`src/rtl/fu_dispatch_pkg.sv`:
```
// Shared widths and payload types for the FU issue/response link.
package fu_dispatch_pkg;

    localparam int unsigned XLEN    = 64;
    localparam int unsigned NUM_OPS = 3;
    localparam int unsigned NUM_OUT = 3;
    localparam int unsigned PRN_W   = 7;
    localparam int unsigned ID_W    = 6;
    localparam int unsigned INST_W  = 32;

    // Issue-side request: one renamed, operand-ready instruction.
    typedef struct packed {
        logic [INST_W-1:0]                inst;
        logic [ID_W-1:0]                  inst_id;
        logic [NUM_OPS-1:0][XLEN-1:0]     op;
        logic [NUM_OUT-1:0][PRN_W-1:0]    out_prn;
    } fu_req_t;

    // Response from the FU, held in the result buffer until writeback.
    typedef struct packed {
        logic [NUM_OUT-1:0][XLEN-1:0]     data;
        logic [NUM_OUT-1:0]               data_valid;
        logic [NUM_OUT-1:0][PRN_W-1:0]    prn;
        logic [ID_W-1:0]                  inst_id;
    } fu_resp_t;

endpackage

```
`src/rtl/fu_dispatch_sync_fifo.sv`:
```
// Generic synchronous FIFO with a count register; push is honoured when full only alongside a pop.
module fu_dispatch_sync_fifo
    import fu_dispatch_pkg::*;
#(
    parameter type         T     = logic,
    parameter int unsigned DEPTH = 4,
    localparam int unsigned PTR_W = $clog2(DEPTH),
    localparam int unsigned CNT_W = $clog2(DEPTH) + 1
) (
    input  logic             clk,
    input  logic             rst,
    input  logic             i_clr,
    input  logic             i_push,
    input  logic             i_pop,
    input  T                 i_data,
    output T                 o_data,
    output logic [CNT_W-1:0] o_count
);

    logic [PTR_W-1:0] r_wr_ptr;
    logic [PTR_W-1:0] r_rd_ptr;
    logic [CNT_W-1:0] r_count;
    T                 r_mem [DEPTH];

    logic w_full;
    logic w_empty;
    logic w_do_push;
    logic w_do_pop;

    assign w_full    = (r_count == CNT_W'(DEPTH));
    assign w_empty   = (r_count == '0);
    assign w_do_push = i_push && (!w_full || i_pop);
    assign w_do_pop  = i_pop && !w_empty;
    assign o_data    = r_mem[r_rd_ptr];
    assign o_count   = r_count;

    // Pointer, count and storage update; pointers wrap naturally at power-of-2 depth.
    always_ff @(posedge clk or posedge rst) begin
        if (rst) begin
            r_wr_ptr <= '0;
            r_rd_ptr <= '0;
            r_count  <= '0;
            for (int unsigned i = 0; i < DEPTH; i++) begin
                r_mem[i] <= '0;
            end
        end else if (i_clr) begin
            r_wr_ptr <= '0;
            r_rd_ptr <= '0;
            r_count  <= '0;
        end else begin
            if (w_do_push) begin
                r_mem[r_wr_ptr] <= i_data;
                r_wr_ptr        <= r_wr_ptr + PTR_W'(1);
            end
            if (w_do_pop) begin
                r_rd_ptr <= r_rd_ptr + PTR_W'(1);
            end
            r_count <= r_count + CNT_W'(w_do_push) - CNT_W'(w_do_pop);
        end
    end

endmodule

```
`src/rtl/fu_dispatch.sv`:
```
// Issue-side driver for one functional unit: in-order issue queue, credit-protected result buffer.
module fu_dispatch
    import fu_dispatch_pkg::*;
#(
    parameter int unsigned IQ_DEPTH = 4,
    parameter int unsigned RB_DEPTH = 4
) (
    input  logic                      clk,
    input  logic                      rst,
    input  logic                      i_flush,
    input  logic                      i_in_valid,
    output logic                      o_in_ready,
    input  logic [INST_W-1:0]         i_in_inst,
    input  logic [ID_W-1:0]           i_in_inst_id,
    input  logic [NUM_OPS*XLEN-1:0]   i_in_op,
    input  logic [NUM_OUT*PRN_W-1:0]  i_in_out_prn,
    output logic                      o_inst_valid,
    output logic [INST_W-1:0]         o_inst,
    output logic [ID_W-1:0]           o_inst_id,
    output logic [NUM_OPS*XLEN-1:0]   o_op,
    output logic [NUM_OUT*PRN_W-1:0]  o_out_prn,
    input  logic                      i_fu_ready,
    input  logic                      i_fu_out_valid,
    input  logic [NUM_OUT*XLEN-1:0]   i_fu_out_data,
    input  logic [NUM_OUT-1:0]        i_fu_out_data_valid,
    input  logic [NUM_OUT*PRN_W-1:0]  i_fu_out_prn,
    input  logic [ID_W-1:0]           i_fu_out_inst_id,
    output logic                      o_wb_valid,
    input  logic                      i_wb_ready,
    output logic [NUM_OUT*XLEN-1:0]   o_wb_data,
    output logic [NUM_OUT-1:0]        o_wb_data_valid,
    output logic [NUM_OUT*PRN_W-1:0]  o_wb_prn,
    output logic [ID_W-1:0]           o_wb_inst_id,
    output logic                      o_err
);

    localparam int unsigned IQ_CW = $clog2(IQ_DEPTH) + 1;
    localparam int unsigned CR_W  = $clog2(RB_DEPTH) + 1;
    localparam int unsigned SUM_W = CR_W + 1;

    fu_req_t  w_in_req;
    fu_req_t  w_iq_head;
    fu_req_t  w_issue_req;
    fu_resp_t w_fu_resp;
    fu_resp_t w_rb_head;

    logic [IQ_CW-1:0] w_iq_count;
    logic [CR_W-1:0]  w_rb_count;
    logic [SUM_W-1:0] w_claimed;
    logic             w_iq_empty;
    logic             w_enq;
    logic             w_issue;
    logic             w_wb_pop;

    fu_req_t          r_issue;
    logic             r_inst_valid;
    logic [CR_W-1:0]  r_credits;
    logic             r_err;

    assign w_in_req  = {i_in_inst, i_in_inst_id, i_in_op, i_in_out_prn};
    assign w_fu_resp = {i_fu_out_data, i_fu_out_data_valid, i_fu_out_prn, i_fu_out_inst_id};

    assign w_iq_empty = (w_iq_count == '0);
    assign o_in_ready = (w_iq_count != IQ_CW'(IQ_DEPTH));
    assign w_enq      = i_in_valid && o_in_ready && !i_flush;

    // An empty queue lets the incoming instruction issue in the cycle it arrives.
    assign w_issue     = (!w_iq_empty || w_enq) && i_fu_ready && (r_credits != '0) && !i_flush;
    assign w_issue_req = w_iq_empty ? w_in_req : w_iq_head;

    assign o_wb_valid = (w_rb_count != '0);
    assign w_wb_pop   = o_wb_valid && i_wb_ready;
    assign {o_wb_data, o_wb_data_valid, o_wb_prn, o_wb_inst_id} = w_rb_head;

    // Every RB slot is either a free credit or holds a result; none left means the FU owes nothing.
    assign w_claimed = SUM_W'(r_credits) + SUM_W'(w_rb_count);

    fu_dispatch_sync_fifo #(
        .T     (fu_req_t),
        .DEPTH (IQ_DEPTH)
    ) u_iq (
        .clk     (clk),
        .rst     (rst),
        .i_clr   (i_flush),
        .i_push  (w_enq && !(w_issue && w_iq_empty)),
        .i_pop   (w_issue && !w_iq_empty),
        .i_data  (w_in_req),
        .o_data  (w_iq_head),
        .o_count (w_iq_count)
    );

    fu_dispatch_sync_fifo #(
        .T     (fu_resp_t),
        .DEPTH (RB_DEPTH)
    ) u_rb (
        .clk     (clk),
        .rst     (rst),
        .i_clr   (1'b0),
        .i_push  (i_fu_out_valid),
        .i_pop   (w_wb_pop),
        .i_data  (w_fu_resp),
        .o_data  (w_rb_head),
        .o_count (w_rb_count)
    );

    // Issue register: one-cycle strobe, payload held between issues.
    always_ff @(posedge clk or posedge rst) begin
        if (rst) begin
            r_inst_valid <= 1'b0;
            r_issue      <= '0;
        end else begin
            r_inst_valid <= w_issue;
            if (w_issue) begin
                r_issue <= w_issue_req;
            end
        end
    end

    // Credits track unclaimed RB slots; saturate so a stray response can never wrap them.
    always_ff @(posedge clk or posedge rst) begin
        if (rst) begin
            r_credits <= CR_W'(RB_DEPTH);
        end else if (w_issue && !w_wb_pop) begin
            r_credits <= r_credits - CR_W'(1);
        end else if (!w_issue && w_wb_pop && (r_credits != CR_W'(RB_DEPTH))) begin
            r_credits <= r_credits + CR_W'(1);
        end
    end

    // Sticky error on a response that no issued instruction accounts for.
    always_ff @(posedge clk or posedge rst) begin
        if (rst) begin
            r_err <= 1'b0;
        end else if (i_fu_out_valid && (w_claimed >= SUM_W'(RB_DEPTH))) begin
            r_err <= 1'b1;
        end
    end

    assign o_inst_valid = r_inst_valid;
    assign o_inst       = r_issue.inst;
    assign o_inst_id    = r_issue.inst_id;
    assign o_op         = r_issue.op;
    assign o_out_prn    = r_issue.out_prn;
    assign o_err        = r_err;

endmodule
```
`config.mk`:
```
export PLATFORM = asap7
export DESIGN_NAME = fu_dispatch
export DESIGN_NICKNAME = d
export VERILOG_FILES = /design/src/rtl/fu_dispatch_pkg.sv /design/src/rtl/fu_dispatch_sync_fifo.sv /design/src/rtl/fu_dispatch.sv
export SDC_FILE = /design/constraint.sdc
export NUM_CORES = 2
export LEC_CHECK = 0
export BUFFER_PORTS_ARGS = -buffer_cell BUFx2_ASAP7_75t_R
export CORE_AREA = 1.5 1.5 66.4 66.6
export CORNER = BC
export CTS_BUF_LIST = BUFx8_ASAP7_75t_R
export CTS_CLUSTER_SIZE = 25
export DETAILED_ROUTE_END_ITERATION = 10
export DIE_AREA = 0 0 67.9 68.1
export PLACE_DENSITY = 0.68
export RECOVER_POWER = 25
export SYNTH_ARGS = -nofsm -noshare
export SYNTH_HDL_FRONTEND = slang
export SYNTH_HIERARCHICAL = 1
export SYNTH_MINIMUM_KEEP_SIZE = 0
export SYNTH_SLANG_ARGS = --single-unit
```
`constraint.sdc`:
```
# times in ps, capacitances in fF
create_clock -name clk -period 4400 [get_ports clk]
set_input_delay 220 -clock clk [delete_from_list [all_inputs] [get_ports clk]]
set_output_delay 220 -clock clk [all_outputs]
set_load 1 [all_outputs]
```
# Word level (Yosys, flattened, before mapping)
# Cells that the tools add are included.
[op_classes]
n_addsub = 11
mul = 0
div_mod_pow = 0
order_cmp = 7
n_eq_ne = 4
shift = 0
mux = 20
bitwise_logic = 5
n_reduce_logical = 38
[ops]
columns = ["cell", "count"]
rows = [
  ["bitwise mux 1004 bit", 1],
  ["2-to-1 mux 251 bit", 4],
  ["bitwise mux 888 bit", 1],
  ["2-to-1 mux 222 bit", 3],
  ["binary-select mux 251 bit (select 2 bit)", 1],
  ["demux 251 bit (select 2 bit)", 1],
  ["binary-select mux 222 bit (select 2 bit)", 1],
  ["demux 222 bit (select 2 bit)", 1],
  ["logical AND 1 bit", 19],
  [">= comparator 3 bit, second input constant", 4],
  ["inverter 2 -> 3 bit", 4],
  ["2-to-1 mux 3 bit", 3],
  ["adder 2 x 1 -> 2 bit, second input constant", 4],
  ["zero test 1 bit", 8],
  ["2-to-1 mux 2 bit", 4],
  ["adder 3 x 1 -> 3 bit", 2],
  ["equality test 3 bit, second input constant", 2],
  ["zero test 3 bit", 2],
  ["less-than comparator 3 x 1 -> 1 bit, second input constant", 2],
  ["!= test 3 bit, second input constant", 2],
  ["nonzero test 2 bit", 3],
  ["nonzero test 3 bit", 2],
  ["subtractor 3 x 1 -> 3 bit", 2],
  ["adder 3 x 3 -> 4 bit", 1],
  ["6 further kinds", 8],
]
[totals]
register_bits = 2162
latchBits = 0
ram_bits = 0
rom_bits = 0
in_bits = 480
output_inout_bits = 477
elab_cells = 166
memories = 0

# Depth between registers and ports, before layout
[depth]
ltp_word = 14
mapped_depth = 12
ltp_nobuf = 10

# Hierarchy
# The synthesis kept the hierarchy.
[modules_own_cells]
columns = ["module", "n_inst", "cells_per_inst", "area_per_inst_um2", "seq_area_each_um2"]
rows = [
  ["fu_dispatch_sync_fifo (u_iq)", 1, 5800, 776.924, 383.250],
  ["fu_dispatch_sync_fifo (u_rb)", 1, 5138, 689.401, 339.277],
  ["fu_dispatch", 1, 1662, 212.445, 97.044],
]

# Worst setup path after synthesis
# No wires, ideal clock.
[synth_path]
path_type = "input-to-reg"
from = "input port i_fu_ready"
to = "register u_iq/r_mem[523] (netlist bit)"
setup_ps = 14.6
arrival_time_ps = 423.6
t_required_ps = 4385.4
setup_slack_ps = 3961.8
cell_stages = 11
n_path_buf = 4
path_cell_list = "INVx1 > OR3x1 > OR3x1 > AND4x1 > BUFx3 > OA211x2 > BUFx4f > NAND2x2 > BUFx6f > BUFx4f > OA21x2"
[synth_via]
elab_chain_len = 8
elab_cells_between_ends = 10
cone_classes = "reduce/logical: 10"
[synth_rtl]
columns = ["item", "line_no", "text"]
rows = [
  ["from (decl)", "fu_dispatch.sv:22", "input logic i_fu_ready,"],
  ["logical AND 1 bit * (3 in a row)", "fu_dispatch.sv:68", "assign w_issue = (!w_iq_empty || w_enq) && i_fu_ready && (r_credits != '0) && !i_flush;"],
  ["logical AND 1 bit", "fu_dispatch.sv:85", ".i_push (w_enq && !(w_issue && w_iq_empty)),"],
  ["zero test 1 bit", "fu_dispatch.sv:85", ""],
  ["logical AND 1 bit", "fu_dispatch.sv:85", ""],
  ["logical AND 1 bit *", "fu_dispatch_sync_fifo.sv:32", "assign w_do_push = i_push && (!w_full || i_pop);"],
  ["AND reduction 2 bit (no line) *", "n/a", ""],
  ["to (signal, indexed assignment)", "fu_dispatch_sync_fifo.sv:52", "r_mem[r_wr_ptr] <= i_data;"],
  ["to (decl)", "fu_dispatch_sync_fifo.sv:23", "T r_mem [DEPTH];"],
]
# Mark *: on every way between the ends. The rest lies on a longest branch, timed or not.
# A chain may end at the register's enable or synchronous reset.

==> run metrics <==
synth warn=34; Async SR Flop Fraction=between 90% and 100%; Iter 0 DRT Violations=2,821; top-count cell post-synth=INVx1; R2R cell count=9; Post-synth top cells=2,170 x INVx1, 2,162 x DFFASRHQNx1, 2,150 x AO21x1; RSZ-0062 raised after global routing=false; fmax=1096 MHz; Avg Inst Size Synth=approximately 0.13 sq um; Longest Clk Path Bufs=4; starting density of the core=39.95%; post-layout util=~44%; largest net degree at the start of global routing=130; Syn Std Cell Area=about 1700 sq um; clock slew at reported path FFs=12 ps; GP Congestion=around 0.57; DR WL M3=~22,000 um; Resized cells post-CTS=0; Port Buffers=about 960; setup TNS=0 ps; failing checks=capacitance limit, slew limit; reg2reg setup slack=~3600 ps; hold crit path type=reg -> reg; antenna viol nets, final=0; Yosys top cell area share=between 40% and 50%; crit path max fanout=124; I/O pins=between 900 and 1,000; total track usage=about 11%; FF-to-FF Start=u_iq/o_count[1]; post-CTS setup buffer count=0; Synth area leader=DFFASRHQNx1; Final #Nets=about 16,000; Area growth syn-to-layout=11.05%; total grt overflow=0; post-layout min period=912.3 ps; Crit. End Element=async pin; Max Clock Skew=~10 ps; final WL=46,010 um; Worst-Skew Late Latency=103 ps; MaxCap Viol Count=12; Top Metal Used=M7; Worst Path Arrival=between 1000 and 1500 ps; routed vias/inst=between 7 and 8; DRC errors left=0; Slew @ Worst Pin=about 570 ps; FP Rows=240; hold path cells=2; Critical R2R Capture=o_op[162]; Final Max Slew Viols=1,293; Die W=approximately 68 um; worst hold start=o_err; dpl hpwl=roughly 28,000 um; vias in the first global route=around 110k; Hold Slack=approximately 46 ps; first drt pass iteration count=7; root buf cell=BUFx8; relative slew slack=-79.38%; die height=around 68 um; Synth cell types=30; #FFs+latches synth=between 2,000 and 2,500; Setup Viol. Count Final=0; power density over the cells=between 1500 and 2000 nW/um^2; Tot Pwr=approximately 3300 uW; wire length on M4=about 6200 um; Mapped Cells=approximately 13,000; VDD IR max=roughly 0.78 mV; TritonCTS clock tree=built; clock sinks=approximately 2,200; Setup Crit Path Kind=in -> async; share of cells above drive strength 1=30.30%; Num CTS Buffers=269; CORE AREA=between 4000 and 5000 sq um; WL M2=about 16,000 um; Top FF cell, synth=DFFASRHQNx1; Leak Pwr=around 0.90 uW; sequential share of the synthesized area=between 40 and 50%; Final period util=20.73%; CTS Hold Bufs=0; die footprint=around 4600 sq um; H-tree depth=5; Wirelength per Cell=about 2.9 um; ranking of synthesized cells by area=DFFASRHQNx1 49%, OA21x2 13%, AO21x1 11%, INVx1 5.7%, NAND2x1 5.0%; status=complete, but fails checks; vias=~120k; global-route wire length before repair=approximately 67,000 um; Critical Path RT=4519 ps; Ant. Diodes=0; crit path launch type=input port; worst hold endpoint=o_err; final count of hold timing violations=0
[cell families after synthesis]
logic type / synth area share (%)
AO/OA/AOI/OAI: 27.64
buffers and inverters: 10.51
other: 0.01042
AND/OR/NAND/NOR: 12.86
XOR/XNOR: 0.1433
adder cells (fa/ha/maj): 0.02432
flip-flops: 48.82
[per-layer routing]
metal	vias up	track usage, %
M4	1048	4.239
M3	9093	22.72
M2	69250	26.88
M1	43450	-
M6	2	0
M5	8	2.342
M7	-	0.03911
[cells in the final DEF (no fill, tap or decap), drive strengths merged, types with 264 or more instances in the layout]
cell type	count
INV	2289
NAND2	961
OA211	481
NOR2	481
AO21	2150
OR3	488
BUF	1420
TIEHI	2162
DFFASRHQN	2162
AND2	264
OA21	2145
[how the worst max path moves through the flow]
stage / cells past startpoint / start / endpoint
after floorplan: 1 / rst / u_iq/o_count[0]
after global placement: 9 / i_flush / u_iq/r_mem[934]
after detailed placement: 9 / i_flush / u_iq/r_mem[936]
after CTS: 7 / u_rb/r_rd_ptr[0] / o_wb_data[180]
after global routing: 5 / rst / u_rb/r_mem[361]
final: 5 / rst / u_rb/r_mem[660]
[power by group]
group          total, uW  internal (uW)  leakage (uW)  switching (uW)
clock                622            339        0.0530             283
sequential          1350           1180         0.260             172
combinational       1310            732         0.585             575
[per-stage QoR]
stage	setup slack (ps)	instances	cell area, sq um
finish	3488	16030	1864
global route	3490	16030	1864
CTS	3660	16020	1863
detailed placement	3656	15570	1799
global placement	3658	15570	1799
floorplan	2223	14760	1773
[worst max-delay path: stages]
cell	delay (ps)
BUFx2	15
INVx1	191
BUFx2	174
BUFx2	128
BUFx3	92
[area by class of cell]
cell class / instances / area [sq um]
tie: 2166 / 94.74
sequential: 2162 / 819.6
fill: 20910 / 2338
clock inverter: 124 / 8.121
timing repair buffer: 1097 / 85.88
multi-input combinational: 7260 / 683.4
inverter: 2171 / 95.06
clock buffer: 323 / 56.51
tap: 722 / 21.05
[state kept, by name, indices dropped and copies added, names as in the netlist]
register and count:
u_rb/r_wr_ptr 2, u_rb/o_count 3, u_iq/r_wr_ptr 2, o_err 1, u_iq/r_rd_ptr 2, u_iq/o_count 3, o_inst 32, o_op 192
u_iq/r_mem 1004, o_out_prn 21, u_rb/r_rd_ptr 2, o_inst_valid 1, o_inst_id 6, u_rb/r_mem 888, r_credits 3
Note: power is estimated with default switching activity, not from simulation.
